[src/rtl/reg_pwm_bank_pkg.sv]
// Shared types for the register-driven PWM bank: the per-channel
// configuration word layout and the helper that splits a register into it.
package reg_pwm_pkg;

  // Counter / shadow width; a register carries period and duty side by side.
  localparam int CW = 16;
  localparam int RW = 2 * CW;

  typedef struct packed {
    logic [CW-1:0] period;
    logic [CW-1:0] duty;
  } pwm_cfg_t;

  // Upper half of the register is the period, lower half the duty.
  function automatic pwm_cfg_t reg_to_cfg(input logic [RW-1:0] word);
    pwm_cfg_t cfg;
    cfg.period = word[RW-1:CW];
    cfg.duty   = word[CW-1:0];
    return cfg;
  endfunction

endpackage

[src/rtl/pwm_channel.sv]
// One PWM channel: shadow period/duty that only reload at a period boundary
// (or on any tick while idle), a tick counter, and registered output/strobe.
module pwm_channel
  import reg_pwm_pkg::*;
#(
  parameter bit ACTIVE_LOW = 1'b1
) (
  input  logic     clk,
  input  logic     rst_n,
  input  logic     tick,
  input  pwm_cfg_t cfg,
  output logic     pwm,
  output logic     strobe
);

  logic [CW-1:0] ps;
  logic [CW-1:0] ds;
  logic [CW-1:0] cnt;
  logic          running;
  logic          rollover;
  logic          active;

  // Period of zero parks the channel; cnt < ps guarantees ps-1 never wraps when running.
  assign running  = (ps != '0);
  assign rollover = running && (cnt == ps - CW'(1));
  assign active   = running && (cnt < ds);

  // Shadow registers and counter advance only on the shared tick.
  always_ff @(posedge clk or negedge rst_n) begin
    if (!rst_n) begin
      ps  <= '0;
      ds  <= '0;
      cnt <= '0;
    end else if (tick) begin
      if (!running || rollover) begin
        ps  <= cfg.period;
        ds  <= cfg.duty;
        cnt <= '0;
      end else begin
        cnt <= cnt + CW'(1);
      end
    end
  end

  // Output follows the current state one clk later; strobe marks the rollover reload.
  always_ff @(posedge clk or negedge rst_n) begin
    if (!rst_n) begin
      pwm    <= ACTIVE_LOW;
      strobe <= 1'b0;
    end else begin
      pwm    <= active ? ~ACTIVE_LOW : ACTIVE_LOW;
      strobe <= tick && rollover;
    end
  end

endmodule

[src/rtl/reg_pwm_bank.sv]
// Bank of independent PWM channels configured straight from the live register
// image. A shared prescaler produces the PWM tick; each channel picks up its
// register glitch-free at its own period boundary.
module reg_pwm_bank
  import reg_pwm_pkg::*;
#(
  parameter int WORD_WIDTH = 8,
  parameter int REG_WIDTH  = 4,
  parameter int REG_DEPTH  = 16,
  parameter int N_CHANNELS = 8,
  parameter int BASE_REG   = 0,
  parameter int PRESCALE   = 50,
  parameter bit ACTIVE_LOW = 1'b1
) (
  input  logic                             clk,
  input  logic                             i_reset_n,
  input  logic [WORD_WIDTH*REG_WIDTH-1:0]  i_mem [REG_DEPTH],
  output logic [N_CHANNELS-1:0]            o_pwm,
  output logic [N_CHANNELS-1:0]            o_period_strobe
);

  localparam int REG_BITS = WORD_WIDTH * REG_WIDTH;
  localparam int PW       = (PRESCALE > 1) ? $clog2(PRESCALE) : 1;

  // Elaboration-time sanity checks on the configuration.
  if (REG_BITS % 2 != 0) begin : g_err_odd
    $error("reg_pwm_bank: register width must be even");
  end
  if (REG_BITS != RW) begin : g_err_width
    $error("reg_pwm_bank: register width must be twice the channel counter width");
  end
  if (BASE_REG + N_CHANNELS > REG_DEPTH) begin : g_err_depth
    $error("reg_pwm_bank: channel window exceeds register depth");
  end
  if (PRESCALE < 1) begin : g_err_prescale
    $error("reg_pwm_bank: PRESCALE must be at least 1");
  end

  logic [PW-1:0] pre;
  logic          tick;

  assign tick = (pre == PW'(PRESCALE - 1));

  // Prescaler: counts 0..PRESCALE-1, tick on the terminal count.
  always_ff @(posedge clk or negedge i_reset_n) begin
    if (!i_reset_n) begin
      pre <= '0;
    end else if (tick) begin
      pre <= '0;
    end else begin
      pre <= pre + PW'(1);
    end
  end

  // Registers outside the bank's window belong to other blocks and are ignored here.
  logic mem_unused;
  always_comb begin
    mem_unused = 1'b0;
    for (int r = 0; r < REG_DEPTH; r++) begin
      if (r < BASE_REG || r >= BASE_REG + N_CHANNELS) begin
        mem_unused = mem_unused ^ (^i_mem[r]);
      end
    end
  end

  for (genvar c = 0; c < N_CHANNELS; c++) begin : g_ch
    pwm_cfg_t cfg;
    assign cfg = reg_to_cfg(i_mem[BASE_REG + c]);

    pwm_channel #(
      .ACTIVE_LOW (ACTIVE_LOW)
    ) u_ch (
      .clk    (clk),
      .rst_n  (i_reset_n),
      .tick   (tick),
      .cfg    (cfg),
      .pwm    (o_pwm[c]),
      .strobe (o_period_strobe[c])
    );
  end

endmodule
[config.mk]
export PLATFORM = asap7
export DESIGN_NAME = reg_pwm_bank
export DESIGN_NICKNAME = d
export VERILOG_FILES = /design/src/rtl/reg_pwm_bank_pkg.sv /design/src/rtl/pwm_channel.sv /design/src/rtl/reg_pwm_bank.sv
export SDC_FILE = /design/constraint.sdc
export NUM_CORES = 1
export LEC_CHECK = 0
export ABC_CLOCK_PERIOD_IN_PS = 675
export CAP_MARGIN = 20
export CORE_MARGIN = 2.5
export CORE_UTILIZATION = 40
export CORNER = WC
export CTS_BUF_LIST = BUFx4_ASAP7_75t_R
export DETAILED_ROUTE_END_ITERATION = 7
export DONT_BUFFER_PORTS = 1
export GPL_TIMING_DRIVEN = 0
export HOLD_SLACK_MARGIN = 5.0
export MAX_ROUTING_LAYER = M5
export PLACE_DENSITY = 0.63
export SETUP_SLACK_MARGIN = 10.0
export SYNTH_ARGS = -nofsm -noshare
export SYNTH_HDL_FRONTEND = slang
export SYNTH_SLANG_ARGS = --single-unit
[constraint.sdc]
# times in ps, capacitances in fF
create_clock -name clk -period 675 [get_ports clk]
set_clock_uncertainty 5 [all_clocks]
set_input_delay 101.25 -clock clk [delete_from_list [all_inputs] [get_ports clk]]
set_output_delay 101.25 -clock clk [all_outputs]
set_load 2 [all_outputs]
# [After elaboration in Yosys (flattened, before gate mapping)]
# Cells that the tools add are included.
[totals] register_bits=406 in_bits=514 output_inout_bits=16 word_cells=148
[op_classes] order_cmp=8 reduce_logical=56 eq_ne=9 add_sub_neg=17 muxes=17
[ops] op="$add 16x1->16 const B" count=8
[ops] op="$eq 16x16->1" count=8
[ops] op="$lt 16x16->1" count=8
[ops] op="$mux 16" count=8
[ops] op="$reduce_bool 16->1" count=8
[ops] op="$sub 16x1->16 const B" count=8
[ops] op="$logic_and 1x1->1" count=24
[ops] op="$reduce_and 2->1" count=8
[ops] op="$logic_not 1->1" count=8
[ops] op="$logic_or 1x1->1" count=8
[ops] op="$mux 1" count=8
[ops] op="$add 6x1->6 const B" count=1
[ops] op="$eq 6x6->1 const B" count=1
[ops] op="$mux 6" count=1

# [Longest topological paths before layout]
# Gate-level depths: netlist (run 1).
[logic_depth] ltp_word=5 ltp_mapped=11 depth_no_buf=7

# [Cells and area by module]
# A second synthesis (run 1) with hierarchy kept.
[unflattened] cells_unflattened=2877 hier_area_um2=411.360
[by_module_without_submodules] mod="pwm_channel" seq_area_each_um2=18.954 n_inst=8 area_each_um2=50.826 cells_per_inst=356
[by_module_without_submodules] mod="reg_pwm_bank" seq_area_each_um2=2.274 n_inst=1 area_each_um2=4.753 cells_per_inst=29

# [Least setup slack after synthesis (run 1)]
# Ideal clock, no wire load.
[synth_timing] path_type="reg2reg" startpoint="reg pre[0]" endpoint="reg g_ch[0].u_ch.cnt[15]" t_arrival_ps=656.1 path_buffers=2 stages_incl_launch_ff=10 t_required_ps=636.1 setup_slack_ps=-20.0 setup_time_ps=33.9 synth_period_minus_slack_ps=695.0 cell_sequence="DFFASRHQNx1 > OR2x2 > BUFx6f > OR5x2 > OR5x1 > OR4x1 > BUFx3 > OR5x1 > XOR2x2 > AND2x2"
[synth_via] elab_chain_len=1
[synth_rtl] element="start: declaration" line_no="reg_pwm_bank.sv:39" source="logic [PW-1:0] pre;"
[synth_rtl] element="start signal: assignment" line_no="reg_pwm_bank.sv:51" source="pre <= pre + PW'(1);"
[synth_rtl] element="$eq 6x6->1" line_no="reg_pwm_bank.sv:42" source="assign tick = (pre == PW'(PRESCALE - 1));"
[synth_rtl] element="end signal: assignment" line_no="pwm_channel.sv:40" source="cnt <= cnt + CW'(1);"
[synth_rtl] element="end: declaration" line_no="pwm_channel.sv:18" source="logic [CW-1:0] cnt;"
# No other way between the ends.
# A chain may end at the register's enable or synchronous reset.

# [Worst setup path in the final report (run 1)]
[layout_timing] startpoint="reg g_ch[0].u_ch.ps[0]" endpoint="reg g_ch[0].u_ch.ps[14]"
[layout_via] elab_chain_len=5 elab_cells_between_ends=7 cone_classes="1 x add/sub; 1 x eq/ne; 5 x reduce/logical"
[layout_rtl] element="start: declaration" line_no="pwm_channel.sv:16" source="logic [CW-1:0] ps;"
[layout_rtl] element="start signal: assignment" line_no="pwm_channel.sv:36" source="ps <= cfg.period;"
[layout_rtl] element="$sub 16x1->16" line_no="pwm_channel.sv:25" source="assign rollover = running && (cnt == ps - CW'(1));"
[layout_rtl] element="$eq 16x16->1" line_no="pwm_channel.sv:25"
[layout_rtl] element="$logic_and 1x1->1" line_no="pwm_channel.sv:25"
[layout_rtl] element="$logic_or 1x1->1 (*)" line_no="pwm_channel.sv:35" source="if (!running || rollover) begin"
[layout_rtl] element="$reduce_and 2->1 (no line) (*)"
# Every way passes the cells marked *; elsewhere a longest branch is shown, timed or not.

==> flow_summary.rst, run 1 <==
.. list-table::
   :header-rows: 1

   * - Metric
     - Value
   * - Outcome
     - finished, final reports clean
   * - Power per standard cell area
     - 1840 nW/um^2
   * - Number of nets in the finished design
     - 4754
   * - Number of endpoints failing setup at the final stage
     - 0
   * - Syn avg cell area
     - ~0.14 um^2
   * - Static power due to leakage
     - between 6000 and 7000 nW
   * - Number of clock sinks
     - 406
   * - Post-DP HPWL
     - just under 7000 um
   * - Crit path capture type
     - register
   * - Post-route fraction of the period consumed by the critical path
     - 98.1%
   * - Vertical die dimension
     - roughly 36 um
   * - Die outline area
     - 1270 um^2
   * - Antenna diode instance count
     - 0
   * - Die Wd
     - about 36 um
   * - Yosys warning count
     - 1
   * - Antenna viol nets, final
     - 0
   * - Post-detailed-route wirelength per cell
     - 2.29 um
   * - Initial core utilization
     - 40.6%
   * - Maximum clock frequency
     - between 1500 and 2000 MHz
   * - Largest net degree at the start of global routing
     - between 100 and 150
   * - Site Rows
     - ~110
   * - Relative slew slack
     - 11.9%
   * - Number of max-cap violations
     - 0
   * - Worst-Margin Slew
     - 282 ps
   * - Classification of the worst setup path
     - register to register
   * - Maximum ir drop on the vdd rail
     - 1290 uV
   * - Post-synthesis to final-layout area growth
     - 33.0%
   * - Count of final hold-check violations
     - 0
   * - Count of buffers inserted at the top-level ports
     - 0
   * - Length of the first detailed-routing pass in iterations
     - 4
   * - Buffer depth of the longest clock path
     - 3
   * - Slew Viols, Final
     - 0
   * - Ports placed on the boundary
     - 530
   * - Post-layout minimum cycle time
     - 662 ps
   * - Number of different library cells in the post-synthesis netlist
     - 46
   * - DRC violation count after routing
     - 0
   * - Fin Setup TNS
     - 0 ps
   * - Via count of the first global-routing pass
     - 27300
   * - Cts bufs inserted
     - 80
   * - Total Power Consumption
     - 916 uW
   * - Total Routed Length
     - ~10000 um
   * - Number of vias after detailed routing
     - 31900
   * - H-tree lvl count
     - 3
   * - Share of post-route cells with drive strength above 1
     - around 47%
   * - Async SR Flop Fraction
     - 100%
   * - Worst Hold Margin
     - 28.4 ps
   * - Setup repair after global routing missed its margin
     - yes
   * - Drt via density
     - around 7.0
   * - Register bit count reported by yosys
     - 406
   * - Largest fanout on the critical path
     - 7
   * - Gate Count Post-Synth
     - 2670
   * - Required arrival time at the worst endpoint
     - 801 ps
   * - Data arrival time of the worst path
     - roughly 790 ps
   * - Total non-filler cell area in the finished layout
     - 498 um^2
   * - Worst path setup slack after routing
     - 13.0 ps
   * - Weighted congestion at the end of routability-driven global placement
     - 0.622
   * - TritonCTS clock tree
     - built
   * - Most instantiated flip-flop cell in the synthesis netlist
     - DFFASRHQNx1_ASAP7_75t_R
   * - Worst-Skew Late Latency
     - 164 ps
   * - CTS root buf
     - BUFx4_ASAP7_75t_R
   * - Cell Area, Synth
     - 374 um^2
   * - Register clock-pin slew on the reported worst setup and hold paths
     - 26 ps
   * - Core region area
     - 923 um^2
   * - Category of the worst setup path launch point
     - register
   * - Iteration-0 DRC count of the detailed router
     - 733
   * - Standard cell area after detailed placement
     - 401 um^2
   * - Total of fill cells in the finished design
     - between 4000 and 5000
   * - Final global-route overflow total
     - 0
   * - Worst slack at placement
     - -91.1 ps
   * - Wire length of the first global-routing pass
     - between 10000 and 15000 um
   * - Path type of the worst min-delay path
     - primary input to register
   * - Total global routing track utilization
     - a little under an eighth
   * - Share of synthesized area occupied by flip-flops and latches
     - roughly two fifths
-- final timing paths --
kind                                                startpoint                               to  slack [ps]  cells past startpoint
max in group asynchronous                            i_reset_n       g_ch[0].u_ch.pwm$_DFF_PN1_         407                      6
worst min-delay path                                i_mem[439]   g_ch[2].u_ch.ps[7]$_DFFE_PN0P_          28                      4
worst max register to register  g_ch[0].u_ch.ps[0]$_DFFE_PN0P_  g_ch[0].u_ch.ps[14]$_DFFE_PN0P_          13                      9
worst max-delay path            g_ch[0].u_ch.ps[0]$_DFFE_PN0P_  g_ch[0].u_ch.ps[14]$_DFFE_PN0P_          13                      9
worst min register to register  g_ch[1].u_ch.ds[1]$_DFFE_PN0P_   g_ch[1].u_ch.ds[1]$_DFFE_PN0P_          77                      1
min in group asynchronous                            i_reset_n  g_ch[5].u_ch.cnt[1]$_DFFE_PN0P_          40                      5
-- cells in the final DEF (no fill, tap or decap), types with 8 or more instances in the layout --
master                   instances
BUFx2_ASAP7_75t_R             1189
DFFASRHQNx1_ASAP7_75t_R        406
TIEHIx1_ASAP7_75t_R            406
INVx1_ASAP7_75t_R              360
AO21x1_ASAP7_75t_R             232
AND3x1_ASAP7_75t_R             229
XNOR2x2_ASAP7_75t_R            173
NAND2x1_ASAP7_75t_R            110
OA211x2_ASAP7_75t_R            107
BUFx4_ASAP7_75t_R              106
OAI21x1_ASAP7_75t_R             99
AND2x2_ASAP7_75t_R              87
AND4x1_ASAP7_75t_R              68
OR3x1_ASAP7_75t_R               63
AO22x1_ASAP7_75t_R              61
OA21x2_ASAP7_75t_R              60
OR2x2_ASAP7_75t_R               55
XOR2x2_ASAP7_75t_R              49
NOR2x1_ASAP7_75t_R              44
OR4x1_ASAP7_75t_R               40
MAJx2_ASAP7_75t_R               37
OR5x1_ASAP7_75t_R               30
INVx2_ASAP7_75t_R               29
AND5x1_ASAP7_75t_R              27
AOI21x1_ASAP7_75t_R             27
BUFx6f_ASAP7_75t_R              26
BUFx3_ASAP7_75t_R               25
AOI22x1_ASAP7_75t_R             20
NAND3x1_ASAP7_75t_R             18
NOR3x1_ASAP7_75t_R              11
AO221x1_ASAP7_75t_R              9
BUFx4f_ASAP7_75t_R               9
AO222x2_ASAP7_75t_R              8
OR5x2_ASAP7_75t_R                8
-- metal layers --
| metal | wire length (um) | up-vias | share of wire, % | GRT usage, % |
|---|---|---|---|---|
| M1 | - | 12000 | - | - |
| M2 | 3960 | 17600 | 38 | 21.3 |
| M3 | 4960 | 2117 | 47 | 17.5 |
| M4 | 1200 | 251 | 11 | 3.43 |
| M5 | 355 | 0 | 3.4 | 2.01 |
| M6 | 0 | 0 | 0 | - |
| M7 | 0 | - | 0 | - |
-- synthesized netlist by cell type, types with 6 or more instances --
cell | count | area (um^2)
XNOR2x2_ASAP7_75t_R | 173 | 27.7
OR5x2_ASAP7_75t_R | 8 | 1.05
AOI21x1_ASAP7_75t_R | 27 | 3.15
OA211x2_ASAP7_75t_R | 107 | 12.5
OAI21x1_ASAP7_75t_R | 99 | 11.5
BUFx3_ASAP7_75t_R | 9 | 0.787
OR3x1_ASAP7_75t_R | 63 | 5.51
OR5x1_ASAP7_75t_R | 30 | 3.50
AOI211x1_ASAP7_75t_R | 7 | 1.22
AO222x2_ASAP7_75t_R | 8 | 1.40
NOR3x1_ASAP7_75t_R | 11 | 1.76
AO21x1_ASAP7_75t_R | 232 | 20.3
AND5x1_ASAP7_75t_R | 30 | 3.50
AND4x1_ASAP7_75t_R | 75 | 7.65
OR2x2_ASAP7_75t_R | 55 | 4.81
AND2x2_ASAP7_75t_R | 88 | 7.70
AOI22x1_ASAP7_75t_R | 20 | 2.92
BUFx2_ASAP7_75t_R | 162 | 11.8
MAJx2_ASAP7_75t_R | 37 | 4.86
AND3x1_ASAP7_75t_R | 231 | 20.2
XOR2x2_ASAP7_75t_R | 49 | 7.86
NAND2x1_ASAP7_75t_R | 112 | 9.80
INVx1_ASAP7_75t_R | 360 | 15.7
DFFASRHQNx1_ASAP7_75t_R | 406 | 154
NAND3x1_ASAP7_75t_R | 18 | 2.89
AO22x1_ASAP7_75t_R | 61 | 8.00
OA31x2_ASAP7_75t_R | 6 | 1.31
OR4x1_ASAP7_75t_R | 42 | 4.29
AO221x1_ASAP7_75t_R | 9 | 1.31
NOR2x1_ASAP7_75t_R | 44 | 3.85
OA21x2_ASAP7_75t_R | 60 | 6.12
-- where the power goes --
| part | switching [mW] | internal (mW) | total (mW) |
|---|---|---|---|
| clock | 0.226 | 0.228 | 0.455 |
| combinational | 0.0521 | 0.0698 | 0.127 |
| sequential | 0 | 0.333 | 0.334 |
| total | 0.279 | 0.631 | 0.916 |
-- cells by family (layout without fill, tap and decap cells) --
| kind of cell | count (synthesis) | count (layout) | synth area share [%] |
|---|---|---|---|
| flops | 406 | 406 | 41.1 |
| simple gates | 812 | 812 | 20.6 |
| other cells | 1 | 406 | 0.0117 |
| xor+xnor | 226 | 226 | 9.70 |
| compound gates | 655 | 655 | 19.6 |
| buf+inv | 533 | 1756 | 7.65 |
| fa+ha+maj | 37 | 37 | 1.30 |
-- state kept, by name, indices dropped and copies added (netlist names) --
register / count
pre: 6
g_ch.u_ch.cnt: 128
g_ch.u_ch.strobe: 8
g_ch.u_ch.ds: 128
g_ch.u_ch.ps: 128
g_ch.u_ch.pwm: 8
-- area by class of cell --
type                       count  area, um^2  share of cell area, %
inverter                     360        15.7                   3.16
sequential                   406         154                   30.9
tap                          281        8.19                   1.65
clock buffer                 106        10.8                   2.17
tie                          406        17.8                   3.57
buffer                       171        14.6                   2.94
clock inverter                34        2.07                  0.416
multi-input combinational   1730         193                   38.7
timing repair buffer        1085        81.9                   16.5
-- through the flow --
stage	utilization, %	std cells
finish	53.9	4579
global route	53.9	4579
CTS	51.1	4258
detailed placement	43.5	3359
global placement	43.4	3356
floorplan	-	3075
-- timing repair --
| item | 4_1_cts | 5_1_grt |
|---|---|---|
| hold buffers | 711 | 281 |
| pin swaps | 15 | 4 |
| endpoints found under the hold margin | 396 | 227 |
| setup buffers | 47 | 36 |
| endpoints found under the setup margin | 338 | 263 |
| gates cloned | 1 | 3 |
-- worst max-delay path: stages (launching register included) --
cell and delay, ps:
DFFASRHQNx1_ASAP7_75t_R 129, AND5x2_ASAP7_75t_R 77, XNOR2x2_ASAP7_75t_R 60, OR4x1_ASAP7_75t_R 62, AO221x1_ASAP7_75t_R 48, OR5x1_ASAP7_75t_R 66, BUFx3_ASAP7_75t_R 42, OAI21x1_ASAP7_75t_R 51
BUFx3_ASAP7_75t_R 54, AO21x1_ASAP7_75t_R 33
Power figures use the tool's default switching activity.
==> inputs of run 2 (changes only) <==
- ABC_AREA: default -> 1
==> flow_summary.rst, run 2 <==
.. list-table::
   :header-rows: 1

   * - Metric
     - Value
   * - Gate Count Post-Synth
     - 3659 (was 2670)
   * - Post-detailed-route wirelength per cell
     - 2.33 um (was 2.29 um)
   * - Antenna viol nets, final
     - 0 (unchanged)
   * - Post-layout minimum cycle time
     - 646 ps (was 662 ps)
   * - Top library cells by usage in the layout, fill and taps aside
     - BUFx2_ASAP7_75t_R, INVx1_ASAP7_75t_R, NAND2x1_ASAP7_75t_R, OAI21x1_ASAP7_75t_R (was BUFx2_ASAP7_75t_R, DFFASRHQNx1_ASAP7_75t_R, TIEHIx1_ASAP7_75t_R, INVx1_ASAP7_75t_R, AO21x1_ASAP7_75t_R)
   * - Most common cell after layout, fill and taps aside
     - BUFx2_ASAP7_75t_R (unchanged)
   * - Hold-critical path endpoint
     - g_ch[3].u_ch.ps[12]$_DFFE_PN0P_ (was g_ch[2].u_ch.ps[7]$_DFFE_PN0P_)
   * - WL M4
     - 1300 um (was 1200 um)
   * - RR Endpoint
     - g_ch[2].u_ch.ds[0]$_DFFE_PN0P_ (was g_ch[0].u_ch.ps[14]$_DFFE_PN0P_)
   * - Final Util
     - 51.0% (was 53.9%)
   * - Wire length of the first global-routing pass
     - 19100 um (was 14900 um)
   * - Vertical die dimension
     - 39.6 um (was 35.6 um)
   * - Final global-route overflow total
     - 0 (unchanged)
   * - Slew Viols, Final
     - 14 (was 0)
   * - Total of fill cells in the finished design
     - 5948 (was 4563)
   * - Number of vias after detailed routing
     - 37400 (was 31900)
   * - Slowest cell on crit path
     - DFFASRHQNx1_ASAP7_75t_R (unchanged)
   * - Flop-to-flop setup slack
     - 29 ps (was 13 ps)
   * - Fin Setup TNS
     - 0 ps (unchanged)
   * - Post-DP HPWL
     - 9390 um (was 6890 um)
   * - Count of buffers inserted at the top-level ports
     - 0 (unchanged)
   * - Data arrival time of the worst path
     - 774 ps (was 788 ps)
   * - Total global routing track utilization
     - 12.5% (was 11.8%)
   * - Maximum single-stage delay on the critical path
     - 122 ps (was 129 ps)
   * - Length of the first detailed-routing pass in iterations
     - 4 (unchanged)
   * - Iteration-0 DRC count of the detailed router
     - 703 (was 733)
   * - Number of different library cells in the post-synthesis netlist
     - 37 (was 46)
   * - Top cell types by occurrence after synthesis
     - INVx1_ASAP7_75t_R, NAND2x1_ASAP7_75t_R, OAI21x1_ASAP7_75t_R, DFFASRHQNx1_ASAP7_75t_R, NOR2x1_ASAP7_75t_R (was DFFASRHQNx1_ASAP7_75t_R, INVx1_ASAP7_75t_R, AO21x1_ASAP7_75t_R, AND3x1_ASAP7_75t_R, XNOR2x2_ASAP7_75t_R)
   * - Cell Area, Synth
     - 479 um^2 (was 374 um^2)
   * - Count of final hold-check violations
     - 0 (unchanged)
   * - Cts bufs inserted
     - 81 (was 80)
   * - Length of routed M3 wiring
     - 6200 um (was 4960 um)
   * - Largest net degree at the start of global routing
     - 120 (was 145)
   * - Number of max-cap violations
     - 0 (unchanged)
   * - Post-route non-filler standard cell count
     - 5619 (was 4579)
   * - Die Wd
     - 39.6 um (was 35.6 um)
   * - Number of endpoints failing setup at the final stage
     - 0 (unchanged)
   * - Register clock-pin slew on the reported worst setup and hold paths
     - 27 ps (was 26 ps)
   * - Share of synthesized area occupied by flip-flops and latches
     - 32.1% (was 41.1%)
   * - Setup repair after global routing missed its margin
     - no (was yes)
   * - Hold Path Origin
     - i_mem[412] (was i_mem[439])
   * - DRC violation count after routing
     - 0 (unchanged)
   * - H-tree lvl count
     - 3 (unchanged)
   * - Yosys warning count
     - 1 (unchanged)
   * - Cell breakdown of the critical path
     - NAND2x2 > NOR2x1 > NAND2x2 > NOR2x2 > XOR2x2 > OAI21x1 > NOR2x1 > NAND3x1 > OAI21x1 > BUFx4f > NAND3x1 > NAND2x2 (was AND5x2 > XNOR2x2 > OR4x1 > AO221x1 > OR5x1 > BUFx3 > OAI21x1 > BUFx3 > AO21x1)
   * - WHS Path Cells
     - 5 (was 4)
   * - GR Layer Usage M4
     - 2.68% (was 3.43%)
   * - Number of nets in the finished design
     - 5759 (was 4754)
   * - Total Routed Length
     - 13100 um (was 10500 um)
   * - Outcome
     - finished with violations (was finished, final reports clean)
   * - Relative slew slack
     - -2.55% (was 11.9%)
   * - Worst slack at placement
     - -137 ps (was -91.1 ps)
   * - Number of clock sinks
     - 406 (unchanged)
   * - Most area-hungry cell type in the Yosys netlist
     - DFFASRHQNx1_ASAP7_75t_R (unchanged)
   * - Dominant cells by area after synthesis
     - DFFASRHQNx1_ASAP7_75t_R, OAI21x1_ASAP7_75t_R, NAND2x1_ASAP7_75t_R (was DFFASRHQNx1_ASAP7_75t_R, XNOR2x2_ASAP7_75t_R, AO21x1_ASAP7_75t_R)
   * - CTS root buf
     - BUFx4_ASAP7_75t_R (unchanged)
   * - Most repeated cell in the gate-level netlist after synthesis
     - INVx1_ASAP7_75t_R (was DFFASRHQNx1_ASAP7_75t_R)
   * - Syn avg cell area
     - 0.131 um^2 (was 0.140 um^2)
   * - Initial core utilization
     - 40.5% (was 40.6%)
   * - Static power due to leakage
     - 7470 nW (was 6290 nW)
   * - R2r startpoint
     - g_ch[2].u_ch.ps[5]$_DFFE_PN0P_ (was g_ch[0].u_ch.ps[0]$_DFFE_PN0P_)
   * - Most instantiated flip-flop cell in the synthesis netlist
     - DFFASRHQNx1_ASAP7_75t_R (unchanged)
   * - Total Power Consumption
     - 1.01 mW (was 916 uW)
   * - Die outline area
     - 1570 um^2 (was 1270 um^2)
   * - Worst setup startpoint
     - g_ch[2].u_ch.ps[5]$_DFFE_PN0P_ (was g_ch[0].u_ch.ps[0]$_DFFE_PN0P_)
   * - Share of post-route cells with drive strength above 1
     - 35.8% (was 47.0%)
   * - M2 usage in global routing
     - 23.3% (was 21.3%)
   * - Post-synthesis to final-layout area growth
     - 26.0% (was 33.0%)
   * - Crit path capture type
     - register (unchanged)
   * - Site Rows
     - 127 (was 112)
   * - M2 routed wirelength after detailed routing
     - 5210 um (was 3960 um)
   * - Ports placed on the boundary
     - 530 (unchanged)
   * - Worst Hold Margin
     - 26.1 ps (was 28.4 ps)
   * - Most used routing layer in global routing
     - M2 (unchanged)
   * - Standard cell area after detailed placement
     - 507 um^2 (was 401 um^2)
   * - Maximum ir drop on the vdd rail
     - 747 uV (was 1290 uV)
   * - Weighted congestion at the end of routability-driven global placement
     - 0.629 (was 0.622)
   * - Depth of the worst register-to-register path
     - 12 (was 9)
   * - Register bit count reported by yosys
     - 406 (unchanged)
   * - Proportion of netlist area held by the largest area contributor
     - 32.1% (was 41.1%)
   * - Drt via density
     - 6.65 (was 6.97)
   * - Antenna diode instance count
     - 0 (unchanged)
   * - Largest fanout on the critical path
     - 10 (was 7)
   * - Async SR Flop Fraction
     - 100% (unchanged)
   * - Worst path setup slack after routing
     - 28.6 ps (was 13.0 ps)
   * - Largest registers
     - g_ch.u_ch.cnt x128, g_ch.u_ch.ds x128, g_ch.u_ch.ps x128 (unchanged)
   * - Worst-Skew Late Latency
     - 166 ps (was 164 ps)
   * - Register area
     - 154 um^2 (unchanged)
   * - Buffer depth of the longest clock path
     - 3 (unchanged)
   * - Core region area
     - 1180 um^2 (was 923 um^2)
   * - Required arrival time at the worst endpoint
     - 803 ps (was 801 ps)
   * - Number of cells after detailed placement
     - 4385 (was 3359)
   * - Post-route fraction of the period consumed by the critical path
     - 95.8% (was 98.1%)
   * - Worst-Margin Slew
     - 328 ps (was 282 ps)
   * - Violated checks
     - max-slew violations
   * - Power per standard cell area
     - 1680 nW/um^2 (was 1840 nW/um^2)
   * - Via count of the first global-routing pass
     - 33400 (was 27300)
   * - M3 Track Usage GR
     - 18.7% (was 17.5%)
   * - Multi-input logic area
     - 285 um^2 (was 193 um^2)
   * - Classification of the worst setup path
     - register to register (unchanged)
   * - Cell type with the highest occurrence count on the critical path
     - NAND2x2_ASAP7_75t_R (was BUFx3_ASAP7_75t_R)
   * - Maximum clock frequency
     - 1550 MHz (was 1510 MHz)
   * - TritonCTS clock tree
     - built (unchanged)
   * - Path type of the worst min-delay path
     - primary input to register (unchanged)
   * - Category of the worst setup path launch point
     - register (unchanged)
   * - Total non-filler cell area in the finished layout
     - 603 um^2 (was 498 um^2)
run 2: cell count changes after synthesis, moves of 60 or more:
cell                 previous run  this run
NAND2x2_ASAP7_75t_R             1        64
INVx1_ASAP7_75t_R             360       616
BUFx2_ASAP7_75t_R             162        89
NAND3x1_ASAP7_75t_R            18       244
OA211x2_ASAP7_75t_R           107        10
AND3x1_ASAP7_75t_R            231        70
OAI21x1_ASAP7_75t_R            99       434
AO21x1_ASAP7_75t_R            232        80
NAND2x1_ASAP7_75t_R           112       509
AND4x1_ASAP7_75t_R             75        15
XOR2x2_ASAP7_75t_R             49       217
XNOR2x2_ASAP7_75t_R           173        47
NOR2x1_ASAP7_75t_R             44       369
run 2: layout make-up:
| cell class | instances | share of cell area [%] |
|---|---|---|
| Multi-Input combinational cell | 2481 | 47.3 |
| Sequential cell | 406 | 25.5 |
| Timing Repair Buffer | 1098 | 13.7 |
| Inverter | 619 | 4.50 |
| Tie cell | 406 | 2.94 |
| Buffer | 152 | 2.34 |
| Clock buffer | 115 | 1.95 |
| Tap cell | 318 | 1.54 |
| Clock inverter | 24 | 0.242 |
run 2: worst max-delay path: cells and delay by family (launching register included):
kind / cells / cell delay, ps
compound gates: 2 / 72
xor+xnor: 1 / 64
simple gates: 8 / 278
buf+inv: 1 / 66
flops: 1 / 122
run 2: per-layer routing:
layer	vias up	part of all wire (%)
M1	14300	-
M2	20700	40
M3	2036	47
M4	248	9.9
M5	0	2.9
M6	0	0
M7	-	0
run 2: kinds of logic (layout without fill, tap and decap cells):
family	Yosys count	count (layout)	synth area share, %
other cells	1	406	0.00914
flops	406	406	32.1
simple gates	1502	1502	33.3
fa+ha+maj	17	17	0.466
compound gates	698	698	16.9
buf+inv	771	2008	8.36
xor+xnor	264	264	8.84
run 2: worst max-delay path by stage:
stage	slack, ps	endpoint	cells past startpoint
floorplan	52	g_ch[6].u_ch.cnt[12]$_DFFE_PN0P_	14
global placement	-140	g_ch[1].u_ch.ds[6]$_DFFE_PN0P_	9
detailed placement	-137	g_ch[1].u_ch.ds[7]$_DFFE_PN0P_	9
CTS	8	g_ch[3].u_ch.ds[4]$_DFFE_PN0P_	13
global route	8	g_ch[4].u_ch.ds[11]$_DFFE_PN0P_	14
finish	29	g_ch[2].u_ch.ds[0]$_DFFE_PN0P_	12
run 2: repair_timing:
item / 4_1_cts / 5_1_grt
hold buffers: 909 / 117
pin swaps: 7 / 13
hold endpoints to repair: 662 / 117
endpoints found under the setup margin: 377 / 275
setup buffers: 17 / 50
run 2: power by group:
| part | switching, mW | internal (mW) |
|---|---|---|
| Clock | 0.230 | 0.243 |
| Sequential | 0 | 0.416 |
| Combinational | 0.0551 | 0.0611 |
| Total | 0.285 | 0.720 |
